Note: the PDK is modified. The flow below ran on ASAP7 with modified .lib files, in which the cells' delays, pin capacitances and power were randomly rescaled. The results are therefore not those of the original ASAP7. The other PDK files (.lef, .gds, wire RC) are unchanged.

### config.mk
export PLATFORM = asap7
export DESIGN_NAME = fifo_burst_reader
export DESIGN_NICKNAME = d
export VERILOG_FILES = /design/src/rtl/fifo_rd_pkg.sv /design/src/rtl/skid_fifo.sv /design/src/rtl/fifo_burst_reader.sv
export SDC_FILE = /design/constraint.sdc
export NUM_CORES = 1
export LEC_CHECK = 0
export BUFFER_PORTS_ARGS = -buffer_cell BUFx2_ASAP7_75t_R
export CORE_AREA = 1 1 11.7 11.9
export CORNER = TC
export DETAILED_ROUTE_END_ITERATION = 10
export DIE_AREA = 0 0 12.7 12.9
export SLEW_MARGIN = 25
export SYNTH_ARGS = -nofsm -noshare
export SYNTH_HDL_FRONTEND = slang
export SYNTH_SLANG_ARGS = --single-unit
export TC_NLDM_LIB_FILES = /design/modified/asap7sc7p5t_AO_RVT_TT_nldm_211120.lib /design/modified/asap7sc7p5t_INVBUF_RVT_TT_nldm_220122.lib /design/modified/asap7sc7p5t_OA_RVT_TT_nldm_211120.lib /design/modified/asap7sc7p5t_SIMPLE_RVT_TT_nldm_211120.lib /design/modified/asap7sc7p5t_SEQ_RVT_TT_nldm_220123.lib
### constraint.sdc
# times in ps, capacitances in fF
create_clock -name clk -period 237 [get_ports clk]
set_clock_uncertainty 10 [all_clocks]
set_input_delay 35.55 -clock clk [delete_from_list [all_inputs] [get_ports clk]]
set_output_delay 35.55 -clock clk [all_outputs]
set_load 1 [all_outputs]
### src/rtl/fifo_rd_pkg.sv
// Shared types for the FIFO burst reader: the read-side FSM state encoding.
package fifo_rd_pkg;

    typedef enum logic [1:0] {
        IDLE  = 2'd0,
        READ  = 2'd1,
        DRAIN = 2'd2,
        DONE  = 2'd3
    } rd_state_e;

endpackage

### src/rtl/skid_fifo.sv
// Small register-based output buffer that absorbs FIFO read latency so the
// reader can sustain one word per cycle under downstream backpressure.
module skid_fifo #(
    parameter int pDATA_WIDTH = 8,
    parameter int pSKID_DEPTH = 4
) (
    input  logic                                 clk,
    input  logic                                 rst_n,
    input  logic                                 push_i,
    input  logic [pDATA_WIDTH-1:0]               push_data_i,
    input  logic                                 pop_i,
    output logic [pDATA_WIDTH-1:0]               head_o,
    output logic [$clog2(pSKID_DEPTH+1)-1:0]     occ_o,
    output logic                                 full_o,
    output logic                                 empty_o
);

    localparam int PTR_W = $clog2(pSKID_DEPTH);
    localparam int OCC_W = $clog2(pSKID_DEPTH + 1);
    localparam logic [PTR_W-1:0] LAST_PTR  = PTR_W'(pSKID_DEPTH - 1);
    localparam logic [OCC_W-1:0] DEPTH_OCC = OCC_W'(pSKID_DEPTH);

    logic [pDATA_WIDTH-1:0] mem_q [pSKID_DEPTH];
    logic [PTR_W-1:0]       wr_ptr_q;
    logic [PTR_W-1:0]       rd_ptr_q;
    logic [OCC_W-1:0]       occ_q;
    logic                   push_ok;
    logic                   pop_ok;

    assign full_o  = (occ_q == DEPTH_OCC);
    assign empty_o = (occ_q == '0);
    assign push_ok = push_i & ~full_o;
    assign pop_ok  = pop_i & ~empty_o;
    assign head_o  = mem_q[rd_ptr_q];
    assign occ_o   = occ_q;

    genvar gi;
    generate
        for (gi = 0; gi < pSKID_DEPTH; gi++) begin : g_slot
            // Each slot loads only when the write pointer addresses it.
            always_ff @(posedge clk) begin
                if (!rst_n) begin
                    mem_q[gi] <= '0;
                end else if (push_ok && (wr_ptr_q == PTR_W'(gi))) begin
                    mem_q[gi] <= push_data_i;
                end
            end
        end
    endgenerate

    // Pointers wrap at the depth (which need not be a power of two);
    // a simultaneous push and pop leaves occupancy unchanged.
    always_ff @(posedge clk) begin
        if (!rst_n) begin
            wr_ptr_q <= '0;
            rd_ptr_q <= '0;
            occ_q    <= '0;
        end else begin
            if (push_ok) begin
                wr_ptr_q <= (wr_ptr_q == LAST_PTR) ? '0 : wr_ptr_q + PTR_W'(1);
            end
            if (pop_ok) begin
                rd_ptr_q <= (rd_ptr_q == LAST_PTR) ? '0 : rd_ptr_q + PTR_W'(1);
            end
            case ({push_ok, pop_ok})
                2'b10:   occ_q <= occ_q + OCC_W'(1);
                2'b01:   occ_q <= occ_q - OCC_W'(1);
                default: occ_q <= occ_q;
            endcase
        end
    end

endmodule

### src/rtl/fifo_burst_reader.sv
// Read-side master for the line FIFO: pops fixed-length bursts, re-times the
// returning words through a small buffer into a valid/ready stream, flags the
// last word and pulses done once the whole burst has been accepted.
module fifo_burst_reader
    import fifo_rd_pkg::*;
#(
    parameter int pDATA_WIDTH = 8,
    parameter int pBURST_LEN  = 64,
    parameter int pSKID_DEPTH = 4
) (
    input  logic                                 clk,
    input  logic                                 rst_n,
    input  logic                                 start,
    output logic                                 fifo_rd_en,
    input  logic [pDATA_WIDTH-1:0]               fifo_rd_data,
    input  logic                                 fifo_valid,
    input  logic                                 fifo_empty,
    output logic [pDATA_WIDTH-1:0]               m_data,
    output logic                                 m_valid,
    input  logic                                 m_ready,
    output logic                                 m_last,
    output logic                                 busy,
    output logic                                 done,
    output logic [$clog2(pBURST_LEN+1)-1:0]      word_cnt,
    output logic                                 err
);

    localparam int CNT_W = $clog2(pBURST_LEN + 1);
    localparam int OCC_W = $clog2(pSKID_DEPTH + 1);
    localparam logic [CNT_W-1:0] LEN_C      = CNT_W'(pBURST_LEN);
    localparam logic [CNT_W-1:0] LAST_IDX_C = CNT_W'(pBURST_LEN - 1);
    localparam logic [OCC_W:0]   DEPTH_C    = (OCC_W + 1)'(pSKID_DEPTH);

    rd_state_e          state_q;
    logic [CNT_W-1:0]   issued_cnt_q;
    logic [CNT_W-1:0]   word_cnt_q;
    logic               busy_q;
    logic               done_q;
    logic               inflight_q;
    logic               err_q;

    logic [OCC_W-1:0]   occ;
    logic               buf_full;
    logic               buf_empty;
    logic [OCC_W:0]     credit_used;
    logic               push;
    logic               xfer;

    // Entries already held plus the word still returning from the FIFO;
    // a new pop is only issued if it is guaranteed a free slot.
    assign credit_used = {1'b0, occ} + {{OCC_W{1'b0}}, inflight_q};

    // Pops depend only on registered state and the FIFO empty flag, never on
    // m_ready. Gating with rst_n keeps a reset cycle from popping a word that
    // would then arrive with no outstanding request.
    assign fifo_rd_en = rst_n
                      & (state_q == READ)
                      & ~fifo_empty
                      & (issued_cnt_q < LEN_C)
                      & (credit_used < DEPTH_C);

    assign push     = fifo_valid & inflight_q & ~buf_full;
    assign m_valid  = ~buf_empty;
    assign xfer     = m_valid & m_ready;
    assign m_last   = m_valid & (word_cnt_q == LAST_IDX_C);
    assign busy     = busy_q;
    assign done     = done_q;
    assign word_cnt = word_cnt_q;
    assign err      = err_q;

    skid_fifo #(
        .pDATA_WIDTH (pDATA_WIDTH),
        .pSKID_DEPTH (pSKID_DEPTH)
    ) u_skid (
        .clk         (clk),
        .rst_n       (rst_n),
        .push_i      (push),
        .push_data_i (fifo_rd_data),
        .pop_i       (xfer),
        .head_o      (m_data),
        .occ_o       (occ),
        .full_o      (buf_full),
        .empty_o     (buf_empty)
    );

    // Burst FSM with its counters and registered busy/done outputs.
    always_ff @(posedge clk) begin
        if (!rst_n) begin
            state_q      <= IDLE;
            issued_cnt_q <= '0;
            word_cnt_q   <= '0;
            busy_q       <= 1'b0;
            done_q       <= 1'b0;
        end else begin
            done_q <= 1'b0;
            if (fifo_rd_en) begin
                issued_cnt_q <= issued_cnt_q + CNT_W'(1);
            end
            if (xfer) begin
                word_cnt_q <= word_cnt_q + CNT_W'(1);
            end
            case (state_q)
                IDLE: begin
                    if (start) begin
                        state_q      <= READ;
                        issued_cnt_q <= '0;
                        word_cnt_q   <= '0;
                        busy_q       <= 1'b1;
                    end
                end
                READ: begin
                    if (issued_cnt_q == LEN_C) begin
                        state_q <= DRAIN;
                    end
                end
                DRAIN: begin
                    if (xfer && m_last) begin
                        state_q <= DONE;
                        busy_q  <= 1'b0;
                        done_q  <= 1'b1;
                    end
                end
                DONE: begin
                    state_q <= IDLE;
                end
                default: begin
                    state_q <= IDLE;
                end
            endcase
        end
    end

    // Track the outstanding pop and latch protocol errors until reset.
    always_ff @(posedge clk) begin
        if (!rst_n) begin
            inflight_q <= 1'b0;
            err_q      <= 1'b0;
        end else begin
            inflight_q <= fifo_rd_en;
            if (fifo_valid && (!inflight_q || buf_full)) begin
                err_q <= 1'b1;
            end
        end
    end

endmodule

### asap7_excerpts/config.mk
# Excerpt of asap7/config.mk
# A value set with ?= is a default, which the design's own settings replace.
export DONT_USE_CELLS          = *x1p*_ASAP7* *xp*_ASAP7*
export DONT_USE_CELLS          += SDF* ICG*
export MIN_ROUTING_LAYER       ?= M2
export MIN_CLK_ROUTING_LAYER   ?= M4
export MAX_ROUTING_LAYER       ?= M7
### asap7_excerpts/tech.lef
# Excerpt of asap7/lef/asap7_tech_1x_201209.lef
LAYER M2
  TYPE ROUTING ;
  DIRECTION HORIZONTAL ;
  WIDTH 0.018 ;
  PITCH 0.045 0.036 ;
END M2
LAYER M3
  TYPE ROUTING ;
  DIRECTION VERTICAL ;
  PITCH 0.036 ;
  WIDTH 0.018 ;
END M3
LAYER M4
  TYPE ROUTING ;
  DIRECTION HORIZONTAL ;
  PITCH 0.048 ;
  WIDTH 0.024 ;
END M4
LAYER M5
  TYPE ROUTING ;
  DIRECTION VERTICAL ;
  PITCH 0.048 ;
  WIDTH 0.024 ;
END M5
LAYER M6
  TYPE ROUTING ;
  DIRECTION HORIZONTAL ;
  PITCH 0.064 ;
  WIDTH 0.032 ;
END M6
LAYER M7
  TYPE ROUTING ;
  DIRECTION VERTICAL ;
  PITCH 0.064 ;
  WIDTH 0.032 ;
  TYPE ROUTING ;
  DIRECTION VERTICAL ;
END M7
# Excerpt of asap7/lef/asap7sc7p5t_28_R_1x_220121a.lef
SITE asap7sc7p5t
  CLASS CORE ;
  SIZE 0.054 BY 0.270 ;
END asap7sc7p5t
### asap7_excerpts/setRC.tcl
# Excerpt of asap7/setRC.tcl
# kohm/um and fF/um, for estimates until the routed wires are extracted.
set_layer_rc -layer M2 -resistance 4.62311E-02 -capacitance 1.84542E-01
set_layer_rc -layer M3 -resistance 3.63251E-02 -capacitance 1.53955E-01
set_layer_rc -layer M4 -resistance 2.03083E-02 -capacitance 1.89434E-01
set_layer_rc -layer M5 -resistance 1.93005E-02 -capacitance 1.71593E-01
set_layer_rc -layer M6 -resistance 1.18619E-02 -capacitance 1.76146E-01
set_layer_rc -layer M7 -resistance 1.25311E-02 -capacitance 1.47030E-01
set_wire_rc -signal -resistance 3.23151E-02 -capacitance 1.73323E-01
set_wire_rc -clock -resistance 5.13971E-02 -capacitance 1.44549E-01
### asap7_excerpts/modified/cells.lib
/* Modified .lib (not the original ASAP7 values) */
/* Excerpt of the modified library that the flow read. Cells: for some kinds of gate, the type with
   the most total area after synthesis (run 1). Some cells of the worst setup path after synthesis
   (run 1) are included. Some of that path's arcs have their delay table, with only the index points
   near the path's slews and loads. Further tables are examples, with their first few index points
   only. All files have the units and conditions of the first. Other cells, attributes and tables
   are omitted. */
/* /design/modified/asap7sc7p5t_AO_RVT_TT_nldm_211120.lib (modified) */
library (asap7sc7p5t_AO_RVT_TT_nldm_211120) {
  delay_model : table_lookup;
  capacitive_load_unit (1,ff);
  leakage_power_unit : "1pW";
  time_unit : "1ps";
  voltage_unit : "1V";
  nom_voltage : 0.7;
  lu_table_template (delay_template_7x7_x1) {
    variable_1 : input_net_transition;
    variable_2 : total_output_net_capacitance;
  }
  power_lut_template (power_template_7x7_x1) {
    variable_1 : input_transition_time;
    variable_2 : total_output_net_capacitance;
  }
  cell (AO21x1_ASAP7_75t_R) {
    area : 0.08748;
    leakage_power () {
      value : 220.826;
    }
    pin (Y) {
      direction : output;
      function : "(A1 * A2) + (B)";
      timing () {
        related_pin : "A1";
        timing_sense : positive_unate;
        timing_type : combinational;
        cell_rise (delay_template_7x7_x1) {
          index_1 ("5, 10, 20");
          index_2 ("0.72, 1.44");
          values ( \
            "13.1262, 15.7026", \
            "13.9984, 16.5735", \
            "15.6005, 18.1784" \
          );
        }
      }
      internal_power () {
        related_pin : "B";
        when : "(!A1 * !A2)";
        rise_power (power_template_7x7_x1) {
          index_1 ("5, 10");
          index_2 ("0.72, 1.44");
          values ( \
            "0.138469, 0.144023", \
            "0.132769, 0.13801" \
          );
        }
      }
    }
    pin (A1) {
      direction : input;
      capacitance : 0.656109;
      rise_capacitance : 0.656109;
      fall_capacitance : 0.646025;
    }
    pin (A2) {
      direction : input;
      capacitance : 0.672624;
      rise_capacitance : 0.672624;
      fall_capacitance : 0.67214;
    }
    pin (B) {
      direction : input;
      capacitance : 0.67347;
      rise_capacitance : 0.666122;
      fall_capacitance : 0.67347;
    }
  }
}
/* /design/modified/asap7sc7p5t_INVBUF_RVT_TT_nldm_220122.lib (modified) */
library (asap7sc7p5t_INVBUF_RVT_TT_nldm_211120) {
  lu_table_template (delay_template_7x7_x1) {
    variable_1 : input_net_transition;
    variable_2 : total_output_net_capacitance;
  }
  cell (BUFx2_ASAP7_75t_R) {
    area : 0.0729;
    leakage_power () {
      value : 297.409;
    }
    pin (Y) {
      direction : output;
      function : "A";
      timing () {
        related_pin : "A";
        timing_sense : positive_unate;
        timing_type : combinational;
        cell_rise (delay_template_7x7_x1) {
          index_1 ("5, 10");
          index_2 ("1.44, 2.88, 5.76");
          values ( \
            "10.7976, 12.9117, 16.7211", \
            "11.9311, 14.0007, 17.88" \
          );
        }
      }
    }
    pin (A) {
      direction : input;
      capacitance : 0.544965;
      rise_capacitance : 0.544965;
      fall_capacitance : 0.544915;
    }
  }
  cell (INVx1_ASAP7_75t_R) {
    area : 0.04374;
    leakage_power () {
      value : 55.7631;
    }
    pin (Y) {
      direction : output;
      function : "!A";
      timing () {
        related_pin : "A";
        timing_sense : negative_unate;
        timing_type : combinational;
        cell_rise (delay_template_7x7_x1) {
          index_1 ("5, 10, 20");
          index_2 ("0.72, 1.44");
          values ( \
            "4.90408, 6.98729", \
            "6.17655, 8.24729", \
            "8.23117, 10.8407" \
          );
        }
      }
    }
    pin (A) {
      direction : input;
      capacitance : 0.675722;
      rise_capacitance : 0.675722;
      fall_capacitance : 0.675415;
    }
  }
}
/* /design/modified/asap7sc7p5t_OA_RVT_TT_nldm_211120.lib (modified) */
library (asap7sc7p5t_OA_RVT_TT_nldm_211120) {
  lu_table_template (delay_template_7x7_x1) {
    variable_1 : input_net_transition;
    variable_2 : total_output_net_capacitance;
  }
  cell (OA211x2_ASAP7_75t_R) {
    area : 0.11664;
    leakage_power () {
      value : 223.409;
    }
    pin (Y) {
      direction : output;
      function : "(A1 * B * C) + (A2 * B * C)";
      timing () {
        related_pin : "A1";
        timing_sense : positive_unate;
        timing_type : combinational;
        cell_rise (delay_template_7x7_x1) {
          index_1 ("5, 10");
          index_2 ("1.44, 2.88, 5.76");
          values ( \
            "22.1418, 25.6656, 31.5489", \
            "23.3277, 26.8559, 32.7322" \
          );
        }
      }
    }
    pin (A1) {
      direction : input;
      capacitance : 0.556425;
      rise_capacitance : 0.55076;
      fall_capacitance : 0.556425;
    }
    pin (A2) {
      direction : input;
      capacitance : 0.589275;
      rise_capacitance : 0.588982;
      fall_capacitance : 0.589275;
    }
    pin (B) {
      direction : input;
      capacitance : 0.448946;
      rise_capacitance : 0.448946;
      fall_capacitance : 0.441806;
    }
    pin (C) {
      direction : input;
      capacitance : 0.461078;
      rise_capacitance : 0.461078;
      fall_capacitance : 0.451276;
    }
  }
}
/* /design/modified/asap7sc7p5t_SIMPLE_RVT_TT_nldm_211120.lib (modified) */
library (asap7sc7p5t_SIMPLE_RVT_TT_nldm_211120) {
  lu_table_template (delay_template_7x7_x1) {
    variable_1 : input_net_transition;
    variable_2 : total_output_net_capacitance;
  }
  power_lut_template (power_template_7x7_x1) {
    variable_1 : input_transition_time;
    variable_2 : total_output_net_capacitance;
  }
  cell (AND2x2_ASAP7_75t_R) {
    area : 0.08748;
    pin (Y) {
      direction : output;
      function : "(A * B)";
      timing () {
        related_pin : "B";
        timing_sense : positive_unate;
        timing_type : combinational;
        cell_rise (delay_template_7x7_x1) {
          index_1 ("20, 40");
          index_2 ("1.44, 2.88");
          values ( \
            "22.6447, 26.0088", \
            "27.4345, 30.8808" \
          );
        }
      }
    }
    pin (A) {
      direction : input;
      capacitance : 0.555825;
      rise_capacitance : 0.555825;
      fall_capacitance : 0.540618;
    }
    pin (B) {
      direction : input;
      capacitance : 0.60527;
      rise_capacitance : 0.604929;
      fall_capacitance : 0.60527;
    }
  }
  cell (AND2x4_ASAP7_75t_R) {
    area : 0.1458;
    pin (Y) {
      direction : output;
      function : "(A * B)";
      timing () {
        related_pin : "B";
        timing_sense : positive_unate;
        timing_type : combinational;
        cell_rise (delay_template_7x7_x1) {
          index_1 ("10, 20, 40");
          index_2 ("2.88, 5.76");
          values ( \
            "18.9682, 22.3336", \
            "21.9745, 25.3313", \
            "26.5762, 30.0171" \
          );
        }
      }
    }
    pin (A) {
      direction : input;
      capacitance : 1.17624;
      rise_capacitance : 1.17624;
      fall_capacitance : 1.15016;
    }
    pin (B) {
      direction : input;
      capacitance : 1.13438;
      rise_capacitance : 1.13327;
      fall_capacitance : 1.13438;
    }
  }
  cell (AND3x1_ASAP7_75t_R) {
    area : 0.08748;
    leakage_power () {
      value : 123.935;
    }
    pin (Y) {
      direction : output;
      function : "(A * B * C)";
      internal_power () {
        related_pin : "C";
        rise_power (power_template_7x7_x1) {
          index_1 ("5, 10");
          index_2 ("0.72, 1.44");
          values ( \
            "0.156724, 0.163561", \
            "0.15157, 0.158094" \
          );
        }
      }
    }
    pin (A) {
      direction : input;
      capacitance : 0.678218;
      rise_capacitance : 0.677467;
      fall_capacitance : 0.678218;
    }
    pin (B) {
      direction : input;
      capacitance : 0.635967;
      rise_capacitance : 0.635967;
      fall_capacitance : 0.622266;
    }
    pin (C) {
      direction : input;
      capacitance : 0.635133;
      rise_capacitance : 0.635133;
      fall_capacitance : 0.620169;
    }
  }
  cell (AND5x2_ASAP7_75t_R) {
    area : 0.2916;
    pin (Y) {
      direction : output;
      function : "(A * B * C * D * E)";
      timing () {
        related_pin : "E";
        timing_sense : positive_unate;
        timing_type : combinational;
        cell_rise (delay_template_7x7_x1) {
          index_1 ("5, 10");
          index_2 ("5.76, 11.52, 23.04");
          values ( \
            "46.6717, 58.9755, 81.3301", \
            "47.7681, 60.1053, 82.437" \
          );
        }
      }
    }
    pin (A) {
      direction : input;
      capacitance : 1.14703;
      rise_capacitance : 1.14029;
      fall_capacitance : 1.14703;
    }
    pin (B) {
      direction : input;
      capacitance : 1.09132;
      rise_capacitance : 1.09132;
      fall_capacitance : 1.05206;
    }
    pin (C) {
      direction : input;
      capacitance : 1.12449;
      rise_capacitance : 1.12449;
      fall_capacitance : 1.08447;
    }
    pin (D) {
      direction : input;
      capacitance : 1.08976;
      rise_capacitance : 1.08976;
      fall_capacitance : 1.04268;
    }
    pin (E) {
      direction : input;
      capacitance : 1.07517;
      rise_capacitance : 1.07517;
      fall_capacitance : 1.02994;
    }
  }
  cell (NAND2x1_ASAP7_75t_R) {
    area : 0.08748;
    leakage_power () {
      value : 116.781;
    }
    pin (Y) {
      direction : output;
      function : "(!A) + (!B)";
      timing () {
        related_pin : "A";
        timing_sense : negative_unate;
        timing_type : combinational;
        cell_rise (delay_template_7x7_x1) {
          index_1 ("5, 10");
          index_2 ("0.72, 1.44");
          values ( \
            "6.84889, 8.80526", \
            "7.98105, 10.0016" \
          );
        }
      }
    }
    pin (A) {
      direction : input;
      capacitance : 0.881263;
      rise_capacitance : 0.881263;
      fall_capacitance : 0.849034;
    }
    pin (B) {
      direction : input;
      capacitance : 0.881395;
      rise_capacitance : 0.88007;
      fall_capacitance : 0.881395;
    }
  }
  cell (NOR2x1_ASAP7_75t_R) {
    area : 0.08748;
    leakage_power () {
      value : 101.758;
    }
    pin (Y) {
      direction : output;
      function : "(!A * !B)";
      timing () {
        related_pin : "A";
        timing_sense : negative_unate;
        timing_type : combinational;
        cell_rise (delay_template_7x7_x1) {
          index_1 ("5, 10");
          index_2 ("0.72, 1.44, 2.88");
          values ( \
            "7.50189, 9.76969, 14.2373", \
            "8.71725, 11.003, 15.4938" \
          );
        }
      }
    }
    pin (A) {
      direction : input;
      capacitance : 0.961306;
      rise_capacitance : 0.925193;
      fall_capacitance : 0.961306;
    }
    pin (B) {
      direction : input;
      capacitance : 0.976493;
      rise_capacitance : 0.976493;
      fall_capacitance : 0.974122;
    }
  }
  cell (OR5x1_ASAP7_75t_R) {
    area : 0.11664;
    leakage_power () {
      value : 97.5641;
    }
    pin (Y) {
      direction : output;
      function : "(A) + (B) + (C) + (D) + (E)";
      timing () {
        related_pin : "A";
        timing_sense : positive_unate;
        timing_type : combinational;
        cell_rise (delay_template_7x7_x1) {
          index_1 ("5, 10, 20");
          index_2 ("0.72, 1.44, 2.88");
          values ( \
            "9.92478, 11.8668, 15.4334", \
            "10.9637, 12.8904, 16.4465", \
            "12.9495, 14.8618, 18.4049" \
          );
        }
      }
    }
    pin (A) {
      direction : input;
      capacitance : 0.526994;
      rise_capacitance : 0.526994;
      fall_capacitance : 0.525603;
    }
    pin (B) {
      direction : input;
      capacitance : 0.47906;
      rise_capacitance : 0.467319;
      fall_capacitance : 0.47906;
    }
    pin (C) {
      direction : input;
      capacitance : 0.477366;
      rise_capacitance : 0.465288;
      fall_capacitance : 0.477366;
    }
    pin (D) {
      direction : input;
      capacitance : 0.478009;
      rise_capacitance : 0.466182;
      fall_capacitance : 0.478009;
    }
    pin (E) {
      direction : input;
      capacitance : 0.516063;
      rise_capacitance : 0.503379;
      fall_capacitance : 0.516063;
    }
  }
  cell (XNOR2x2_ASAP7_75t_R) {
    area : 0.16038;
    leakage_power () {
      value : 468.343;
    }
    pin (Y) {
      direction : output;
      function : "(A * B) + (!A * !B)";
      timing () {
        related_pin : "A";
        timing_sense : positive_unate;
        timing_type : combinational;
        when : "B";
        cell_rise (delay_template_7x7_x1) {
          index_1 ("5, 10");
          index_2 ("1.44, 2.88");
          values ( \
            "12.7361, 14.8855", \
            "13.4077, 15.5568" \
          );
        }
      }
    }
    pin (A) {
      direction : input;
      capacitance : 1.07965;
      rise_capacitance : 1.07492;
      fall_capacitance : 1.07965;
    }
    pin (B) {
      direction : input;
      capacitance : 1.04379;
      rise_capacitance : 1.04379;
      fall_capacitance : 0.927705;
    }
  }
}
/* /design/modified/asap7sc7p5t_SEQ_RVT_TT_nldm_220123.lib (modified) */
library (asap7sc7p5t_SEQ_RVT_TT_nldm_220123) {
  lu_table_template (delay_template_7x7) {
    variable_1 : input_net_transition;
    variable_2 : total_output_net_capacitance;
  }
  power_lut_template (passive_power_template_7x1) {
    variable_1 : input_transition_time;
  }
  cell (DFFHQNx1_ASAP7_75t_R) {
    area : 0.2916;
    leakage_power () {
      value : 353.795;
    }
    pin (QN) {
      direction : output;
      function : "IQN";
      timing () {
        related_pin : "CLK";
        timing_sense : non_unate;
        timing_type : rising_edge;
        cell_rise (delay_template_7x7) {
          index_1 ("5, 10, 20");
          index_2 ("1.44, 2.88, 5.76, 11.52");
          values ( \
            "30.5375, 35.22, 43.0715, 57.0159", \
            "31.5589, 36.2424, 44.0928, 58.0374", \
            "33.4821, 38.1651, 46.0162, 59.9605" \
          );
        }
      }
    }
    pin (CLK) {
      direction : input;
      capacitance : 0.531704;
      rise_capacitance : 0.531403;
      fall_capacitance : 0.531704;
      internal_power () {
        when : "(!D * !QN)";
        fall_power (passive_power_template_7x1) {
          index_1 ("5, 10");
          values ( \
            "0.906662, 0.90124" \
          );
        }
      }
    }
    pin (D) {
      direction : input;
      capacitance : 0.625881;
      rise_capacitance : 0.625881;
      fall_capacitance : 0.622391;
    }
    ff (IQN,IQNN) {
      clocked_on : "CLK";
      next_state : "!D";
    }
  }
}
Results with the modified .lib:
Word level (Yosys, flattened, before mapping). Memory sizes are Yosys's and may differ from the RTL's. A register that Yosys moved wholly into a read port is not among the register bits. Cells that the tools add are included.

Bits in writable memories: 32. Bits in registers: 27. Output and inout port bits: 21. Bits of input ports: 14. Memories kept: 1.

Memory list: u_skid.mem_q (depth 4, width 8, rd ports 1, clocked after Yosys merged registers in 1, write ports 4, line skid_fifo.sv:23) `logic [pDATA_WIDTH-1:0] mem_q [pSKID_DEPTH];`.

$add $sub $neg: 7. Bitwise operators: 17. $lt $le $gt $ge: 2. Equality and inequality tests: 15. Reductions and logical operators: 16. Muxes and demuxes: 36.

Operators with widths (count): 7-bit two-way mux (6); 8-bit two-way mux (4); 1-bit two-way mux (16); 7-bit by 1-bit adder with 7-bit output, second input constant (2); 2-bit two-way mux (7); 2-bit equality test, second input constant (6); 1-bit AND (10); 2-bit one-hot mux with 4 select lines (1); 7-bit by 6-bit equality test with 1-bit output, second input constant (1); 7-bit equality test, second input constant (1); 7-bit less-than comparator, second input constant (1); 2-bit by 1-bit equality test with 1-bit output, second input constant (3); 1-bit logical AND (6); 3-bit one-hot mux with 2 select lines (1); 3-bit AND reduction (2); 2-bit by 1-bit adder with 2-bit output, second input constant (2); 3-bit by 1-bit adder with 4-bit output (1); 2-bit zero test (2); 4-bit by 3-bit less-than comparator with 1-bit output, second input constant (1); 2-bit inequality test, second input constant (2); 1-bit OR (4); 2-bit nonzero test (2); 3-bit by 1-bit adder with 3-bit output, second input constant (1); 3-bit equality test, second input constant (1); other kinds (8) (10).

Logic depth before layout (Yosys ltp). Gate-level depths: netlist (run 1).

Word-level depth: 9. Gate-level depth with buffers: 6.

Modules after synthesis. A second synthesis (run 1) with hierarchy kept.

Cell total of the unflattened synthesis: 342. Area total of the unflattened synthesis: 43.594 um^2.

By module, submodules not included: skid_fifo (instances 1, cells each 221, seq. area each 11.956 um^2, area an instance 28.796 um^2); fifo_burst_reader (instances 1, cells each 121, seq. area each 5.832 um^2, area an instance 14.799 um^2).

Least setup slack after synthesis (run 1). Ideal clock, no wire load.

Path type: reg-to-output. Start: register state_q[1]. End: output fifo_rd_en. Data required time: 191.4 ps. Setup slack: 51.3 ps. Arrival: 140.1 ps. Cell stages (with the launch flop): 4. Path through: DFFHQNx1 AND2x4 AND5x2 AND2x2.

Cells in the longest elaborated chain, start to end: 5.

RTL lines: from (decl) (line fifo_burst_reader.sv:34) `rd_state_e state_q;`; from (signal assigned) (line fifo_burst_reader.sv:89) `state_q <= IDLE;`; from (signal assigned) (line fifo_burst_reader.sv:105) `state_q <= READ;`; from (signal assigned) (line fifo_burst_reader.sv:113) `state_q <= DRAIN;`; 2-bit by 1-bit equality test with 1-bit output (line fifo_burst_reader.sv:57) `& (state_q == READ)`; 1-bit AND (line fifo_burst_reader.sv:57); 1-bit AND (line fifo_burst_reader.sv:58) `& ~fifo_empty`; 1-bit AND (line fifo_burst_reader.sv:59) `& (issued_cnt_q < LEN_C)`; 1-bit AND (line fifo_burst_reader.sv:60) `& (credit_used < DEPTH_C);`; to (decl) (line fifo_burst_reader.sv:14) `output logic fifo_rd_en,`.

No other way between the ends.

Final worst setup path (run 1). Same ends and word-level chain as after synthesis.

The excerpt's cells in the synthesized netlist (run 1).
Instances and area: DFFHQNx1 (count 61, area 17.788 um^2); AO21x1 (count 38, area 3.324 um^2); AND3x1 (count 32, area 2.799 um^2); OA211x2 (count 19, area 2.216 um^2); INVx1 (count 49, area 2.143 um^2); NOR2x1 (count 23, area 2.012 um^2); AND2x2 (count 20, area 1.750 um^2); NAND2x1 (count 18, area 1.575 um^2); BUFx2 (count 12, area 0.875 um^2); XNOR2x2 (count 5, area 0.802 um^2); OR5x1 (count 6, area 0.700 um^2); AND5x2 (count 1, area 0.292 um^2); AND2x4 (count 1, area 0.146 um^2); other types (22) (count 69, area 7.902 um^2); total (count 354, area 44.323 um^2).

Worst setup path after synthesis (run 1), arc by arc. Ideal clock, no wire load.

Path type: reg-to-output. Launch clock arrival: 0.0 ps.

Arcs: DFFHQNx1 (arc CLK->QN, edge in and out rise->rise, input transition 0.0 ps, output load 5.24 fF, arc delay 40.6 ps, output arrival 40.6 ps); AND2x4 (arc B->Y, edge in and out rise->rise, input transition 33.3 ps, output load 1.08 fF, arc delay 22.9 ps, output arrival 63.5 ps); AND5x2 (arc E->Y, edge in and out rise->rise, input transition 7.9 ps, output load 7.24 fF, arc delay 50.5 ps, output arrival 114.0 ps); AND2x2 (arc B->Y, edge in and out rise->rise, input transition 38.8 ps, output load 1.00 fF, arc delay 26.1 ps, output arrival 140.1 ps).

Arrival: 140.1 ps. Data required time: 191.4 ps. Setup slack: 51.3 ps.

Results with the modified .lib:
==> results of run 1 <==
## metal layers
metal  vias up  share of wire (%)
M7           -                  0
M6           0                  0
M5           0                2.1
M4          19                7.5
M3         127                 50
M2        1664                 40
M1        1274                  -
## worst max-delay path, cell delays in order, from the launching register on
cell      delay (ps)
DFFHQNx1          45
AND2x4            24
AND5x2            39
AND2x2            21
BUFx2             11
## sequential cells by signal (all words and copies together) (netlist names), named ones only
| signal | cells |
|---|---|
| done | 1 |
| err | 1 |
| u_skid.rd_ptr_q | 2 |
| state_q | 2 |
| u_skid.occ_o | 3 |
| inflight_q | 1 |
| word_cnt | 7 |
| issued_cnt_q | 7 |
| u_skid.wr_ptr_q | 2 |
| u_skid.mem_q | 32 |
| busy | 1 |
## Yosys cell counts, drive strengths merged, types with 2 or more instances
cell | instances | area share (%)
OR2 | 3 | 0.59
OR5 | 6 | 1.6
AO21 | 47 | 9.6
AO22 | 8 | 2.6
AND3 | 35 | 7.2
INV | 50 | 5.0
XNOR2 | 5 | 1.8
OAI21 | 5 | 1.3
AND2 | 21 | 4.3
OA21 | 8 | 1.8
AOI21 | 3 | 0.79
NOR2 | 23 | 4.5
DFFHQN | 61 | 40
NAND2 | 19 | 3.9
BUF | 18 | 3.2
AND4 | 5 | 1.2
OR4 | 6 | 1.4
OR3 | 5 | 0.99
NOR3 | 2 | 0.72
OA211 | 19 | 5.0
## power by group
part	internal, mW	switching, mW	leakage, nW	total [mW]
clock network	0.117	0.120	3.36	0.237
registers	0.491	0.00319	20.6	0.494
logic	0.0215	0.0231	53.4	0.0446
total	0.629	0.146	77.4	0.775
## placed cells by master, fill, tap and decap left out, drive strengths merged, types with 5 or more instances in the layout
master / instances
AO22: 8
OA21: 8
AND4: 5
OR4: 6
NAND2: 19
AND2: 21
INV: 54
BUF: 53
NOR2: 23
OA211: 19
XNOR2: 5
OAI21: 5
AO21: 47
AND3: 35
OR3: 5
OR5: 6
DFFHQN: 61
## final cells by class
class,instances,area (µm²),share of cell area [%]
Tap cell,80,2.33,4.68
Clock buffer,12,1.22,2.46
Sequential cell,61,17.8,35.7
Multi-Input combinational cell,225,22.9,45.9
Inverter,50,2.23,4.48
Timing Repair Buffer,41,3.09,6.21
Clock inverter,4,0.262,0.527
## cells by family (layout without fill, tap and decap cells)
kind of cell,Yosys count,in the layout
AND/OR/NAND/NOR,126,126
AO/OA/AOI/OAI,93,93
buffers and inverters,68,107
flip-flops,61,61
XOR/XNOR,6,6
## path summary, 6_finish.rpt
kind	cells after the start	to
max	4	fifo_rd_en
min	2	u_skid.mem_q[1][0]$_SDFFCE_PN0P_
max reg2reg	5	issued_cnt_q[4]$_SDFF_PN0_
min reg2reg	2	u_skid.mem_q[1][2]$_SDFFCE_PN0P_
## through the flow
| stage | hold WS (ps) | worst slack [ps] | std cells | instance area [µm²] |
|---|---|---|---|---|
| 2_1_floorplan | 31.5 | 51.3 | 354 | 44.3 |
| 6_report | 9.74 | 14.1 | 473 | 49.8 |
| 4_1_cts | 8.72 | 13.3 | 473 | 49.8 |
| 5_1_grt | 8.54 | 8.12 | 473 | 49.8 |
| 3_5_place_dp | 32.5 | 48.0 | 457 | 48.3 |
| 3_3_place_gp | 32.5 | 48.6 | 457 | 48.3 |
==> metrics.cfg, run 1 <==
[status]
run_status = completed

[logic_synthesis]
postSynth.topFlopCell = DFFHQNx1
synth_compound_gate_area_share_pct = 22.3
synthesis.area_um2 = 44.3
mappedNetlistNets = 368
synthSimpleGateAreaFrac_pct = 27.1
ys.warnings.count = 1
syn_inst = 354
synth_seq_area_share_pct = 40.1
count_of_state_elements_after_synthesis = 61
synth_cell_types = 35
synth.avg_cell_area_um2 = 0.125
yosys.area_share.adder_pct = 0
synth_xor_area_share_pct = 2.17
async_reset_ff_share_pct = 0
synth_comb_area_leader = simple AND/OR/NAND/NOR gates

[detailed_routing]
antenna_violating_nets_post_route = 0
drc_errors = 0
dr_wl_m3_um = 421
routed-via-count = 3084
avgRoutedWirePerCell_um = 1.78
m2_length_um = 338
detailroute.wirelength.m4_um = 63
drt-initial-drc-count = 35
avgViaCountPerCell = 6.52
drt-total-wl_um = 841
drt-pass1-iter-count = 3

[final_layout]
layout_overhead_on_the_synthesized_area_pct = 12.4
fin_nets = 402
layout.core_utilization_pct = 43.4
antenna_cells = 0
fillCellCount = 612
drive_above_1_share_pct = 35.9

[floorplan]
rows = 40
core_area_um2 = 115
design.die.area_um2 = 164
floorplan.die.height_um = 12.9
die_width_um = 12.7
initial_utilization_pct = 38.6
ios = 35

[sta]
finalMaxSlewViolations = 0
final_setup_violation_count = 0
timing.max_slew.rel_slack_pct = 77.6
timing.final.crit_share_pct = 94.1
worst_slew_pin_slew_ps = 71.5
finalHoldViolCount = 0
maxClockFrequency_mhz = 4490
grt_setup_unrepaired = false
min_cycle_time_layout_ps = 223
timing.setup.tns_ps = 0

[power_and_ir_drop]
powerDensity_nw_per_um2 = 15600
total_power_mw = 0.775
vdd_ir_drop_max_mv = 6.51
leakage_nw = 77.4

[setup_path]
timing.reg2reg.setup_slack_ps = 50
critPathMaxFanout = 7
worstSetupStartpoint = state_q[1]$_SDFFE_PN0P_
wp_data_required_ps = 191
endpoint_kind_of_the_worst_setup_timing_path = output pin
worst-setup-path-type = reg -> out
critPathArrivalTime_ps = 177
startpoint_class_of_the_critical_path = flip-flop
origin_of_the_critical_flop_to_flop_path = state_q[1]$_SDFFE_PN0P_

[global_route]
grt_pass1_wl_um = 1380
grt_remaining_overflow = 0
first_global_vias = 2870
grt_max_degree = 33
m4_usage_pct = 2.60
groute.usage.overall_pct = 6.46
most_crowded_layer_gr = M2
grtUsagem2_pct = 14.2
m3_track_demand_over_resource_pct = 13.3

[run]
cap_violations = 0

[placed_design]
dpl.hpwl_um = 601
place_congestion = 0.521
port_buffers = 34

[cts]
cts.path.max_buffers = 2
cts-buffers-inserted = 9
insertion_delay_ps = 37
cts_tree = built
cts_htree_levels = 3
cells_resized_by_post_cts_repair = 0
cts.reportedPaths.clkPinSlew_ps = 14
cts.hold.buffers_added = 0
post_cts.repair.setup_buffers = 0
cts_sink_count = 61
cts_root_buffer = BUFx4

[worst_hold_path]
hp-start = fifo_rd_data[0]
worst_hold_path_type = in -> reg

Power figures use the tool's default switching activity.
==> run 2, diff against run 1 <==
==> constraint.sdc (replaced) <==
# times in ps, capacitances in fF
create_clock -name clk -period 210 [get_ports clk]
set_clock_uncertainty 10 [all_clocks]
set_input_delay 31.5 -clock clk [delete_from_list [all_inputs] [get_ports clk]]
set_output_delay 31.5 -clock clk [all_outputs]
set_load 1 [all_outputs]
Results with the modified .lib:
==> metrics.cfg, run 2 (synthesis gave the netlist of run 1 again) <==
[status]
run_status = completed  ; unchanged

[global_route]
grt_pass1_wl_um = 1380  ; about the same
m3_track_demand_over_resource_pct = 13.2  ; was 13.3%
m4_usage_pct = 2.36  ; was 2.60%
first_global_vias = 2923  ; was 2870
most_crowded_layer_gr = M2  ; unchanged
groute.usage.overall_pct = 6.59  ; was 6.46%
grt_remaining_overflow = 0  ; unchanged
grt_max_degree = 33  ; unchanged
grtUsagem2_pct = 14.7  ; was 14.2%

[sta]
finalMaxSlewViolations = 0  ; unchanged
finalHoldViolCount = 0  ; unchanged
timing.setup.tns_ps = 0  ; unchanged
final_setup_violation_count = 0  ; unchanged
timing.max_slew.rel_slack_pct = 82.7  ; was 77.6%
min_cycle_time_layout_ps = 206
grt_setup_unrepaired = false  ; unchanged
worst_slew_pin_slew_ps = 55.4  ; was 71.5 ps
timing.final.crit_share_pct = 98.2
maxClockFrequency_mhz = 4850

[setup_path]
worst-setup-path-type = reg -> out  ; unchanged
critPathArrivalTime_ps = 165  ; was 177 ps
endpoint_kind_of_the_worst_setup_timing_path = output pin  ; unchanged
critPathMaxFanout = 32  ; was 7
wp_data_required_ps = 169  ; was 191 ps
startpoint_class_of_the_critical_path = flip-flop  ; unchanged

[placed_design]
place_congestion = 0.533  ; was 0.521
port_buffers = 34  ; unchanged
dpl.hpwl_um = 625  ; was 601 µm
dp.cells = 466  ; was 457

[detailed_routing]
drt-pass1-iter-count = 4  ; was 3
routed-via-count = 3163  ; was 3084
avgRoutedWirePerCell_um = 1.79  ; was 1.78 µm
antenna_violating_nets_post_route = 0  ; unchanged
drt-total-wl_um = 865  ; was 841 µm
drt-initial-drc-count = 63  ; was 35
avgViaCountPerCell = 6.54  ; was 6.52
drc_errors = 0  ; unchanged

[worst_hold_path]
worst_hold_path_type = in -> reg  ; unchanged

[floorplan]
core_area_um2 = 115  ; unchanged
ios = 35  ; unchanged
design.die.area_um2 = 164  ; unchanged
rows = 40  ; unchanged
die_width_um = 12.7  ; unchanged
initial_utilization_pct = 38.6  ; unchanged
floorplan.die.height_um = 12.9  ; unchanged

[cts]
cts_htree_levels = 3  ; unchanged
insertion_delay_ps = 38  ; was 37 ps
cts_sink_count = 61  ; unchanged
cts.path.max_buffers = 2  ; unchanged
cts_root_buffer = BUFx4  ; unchanged
cts-buffers-inserted = 9  ; unchanged
cts.reportedPaths.clkPinSlew_ps = 16  ; was 14 ps
cts_tree = built  ; unchanged

[final_layout]
antenna_cells = 0  ; unchanged
final-instance-count-excl-fill = 484  ; was 473
fin_nets = 413  ; was 402
final_common_cell = DFFHQNx1  ; unchanged
layout_overhead_on_the_synthesized_area_pct = 14.8  ; was 12.4%
registers.top_by_ff_count = u_skid.mem_q  ; unchanged
flip_flop_count_of_the_largest_register_after_layout = 32  ; unchanged
drive_above_1_share_pct = 37.9  ; was 35.9%
mostFrequentLayoutCells = DFFHQNx1 (60), INVx1 (49), AO21x1 (38), BUFx2 (35), AND3x1 (32)  ; was DFFHQNx1 (61), INVx1 (49), AO21x1 (38), BUFx2 (35), AND3x1 (32)

[run]
cap_violations = 0  ; unchanged

[power_and_ir_drop]
leakage_nw = 82.3  ; was 77.4 nW
total_power_mw = 0.880  ; was 0.775 mW
powerDensity_nw_per_um2 = 17300  ; was 15600 nW/µm²
vdd_ir_drop_max_mv = 5.76  ; was 6.51 mV

[run 2: worst max-delay path, cell delays in order, from the launching register on]
cell	delay [ps]
DFFHQNx1	31
BUFx10	17
NAND2x1	8
OA211x2	29
AO21x1	18
BUFx2	12
[run 2: cell type report]
class	count	area [µm²]
clock buffers	12	1.22
clock inverters	4	0.262
fillers	603	64.0
inverters	50	2.23
multi-input cells	225	22.9
flip-flops and latches	61	17.8
well taps	80	2.33
repair buffers	52	4.17
[run 2: through the flow]
stage | hold slack [ps] | cell area [µm²] | setup WS, ps | utilization, %
2_1_floorplan | 29.9 | 44.3 | 28.4 | -
3_3_place_gp | 32.5 | 49.2 | 31.0 | 42.8
3_5_place_dp | 32.7 | 49.2 | 29.5 | 42.8
4_1_cts | 3.52 | 50.8 | 2.16 | 44.3
5_1_grt | 2.14 | 50.9 | 0.740 | 44.3
6_report | 3.83 | 50.9 | 3.80 | 44.3
[run 2: timing repair]
item                       CTS  global route
gates resized for setup      1             1
setup buffers                2             0
setup endpoints to repair    1             2
pin swaps                    0             2
hold buffers                 0             0
[run 2: path summary, 6_finish.rpt]
path	startpoint	endpoint	slack [ps]	depth (start not counted)
worst max register to register	u_skid.occ_o[0]$_SDFFE_PN0P_	u_skid.mem_q[1][7]$_SDFFCE_PN0P_	27	4
worst max-delay path	flip-flop	m_data[4]	4	5
worst min-delay path	fifo_rd_data[2]	u_skid.mem_q[1][2]$_SDFFCE_PN0P_	4	2
worst min register to register	u_skid.mem_q[1][4]$_SDFFCE_PN0P_	u_skid.mem_q[1][4]$_SDFFCE_PN0P_	33	2
[run 2: layer usage]
layer | vias up | wire length, µm
M1 | 1296 | -
M2 | 1714 | 362
M3 | 131 | 420
M4 | 22 | 61
M5 | 0 | 20
M6 | 0 | 0
M7 | - | 0
[run 2: where the power goes]
part / internal (mW) / leakage (nW) / total [mW] / switching (mW)
Clock: 0.133 / 3.36 / 0.269 / 0.136
Combinational: 0.0275 / 58.3 / 0.0559 / 0.0284
Sequential: 0.554 / 20.7 / 0.556 / 0.00207
Total: 0.714 / 82.3 / 0.880 / 0.166
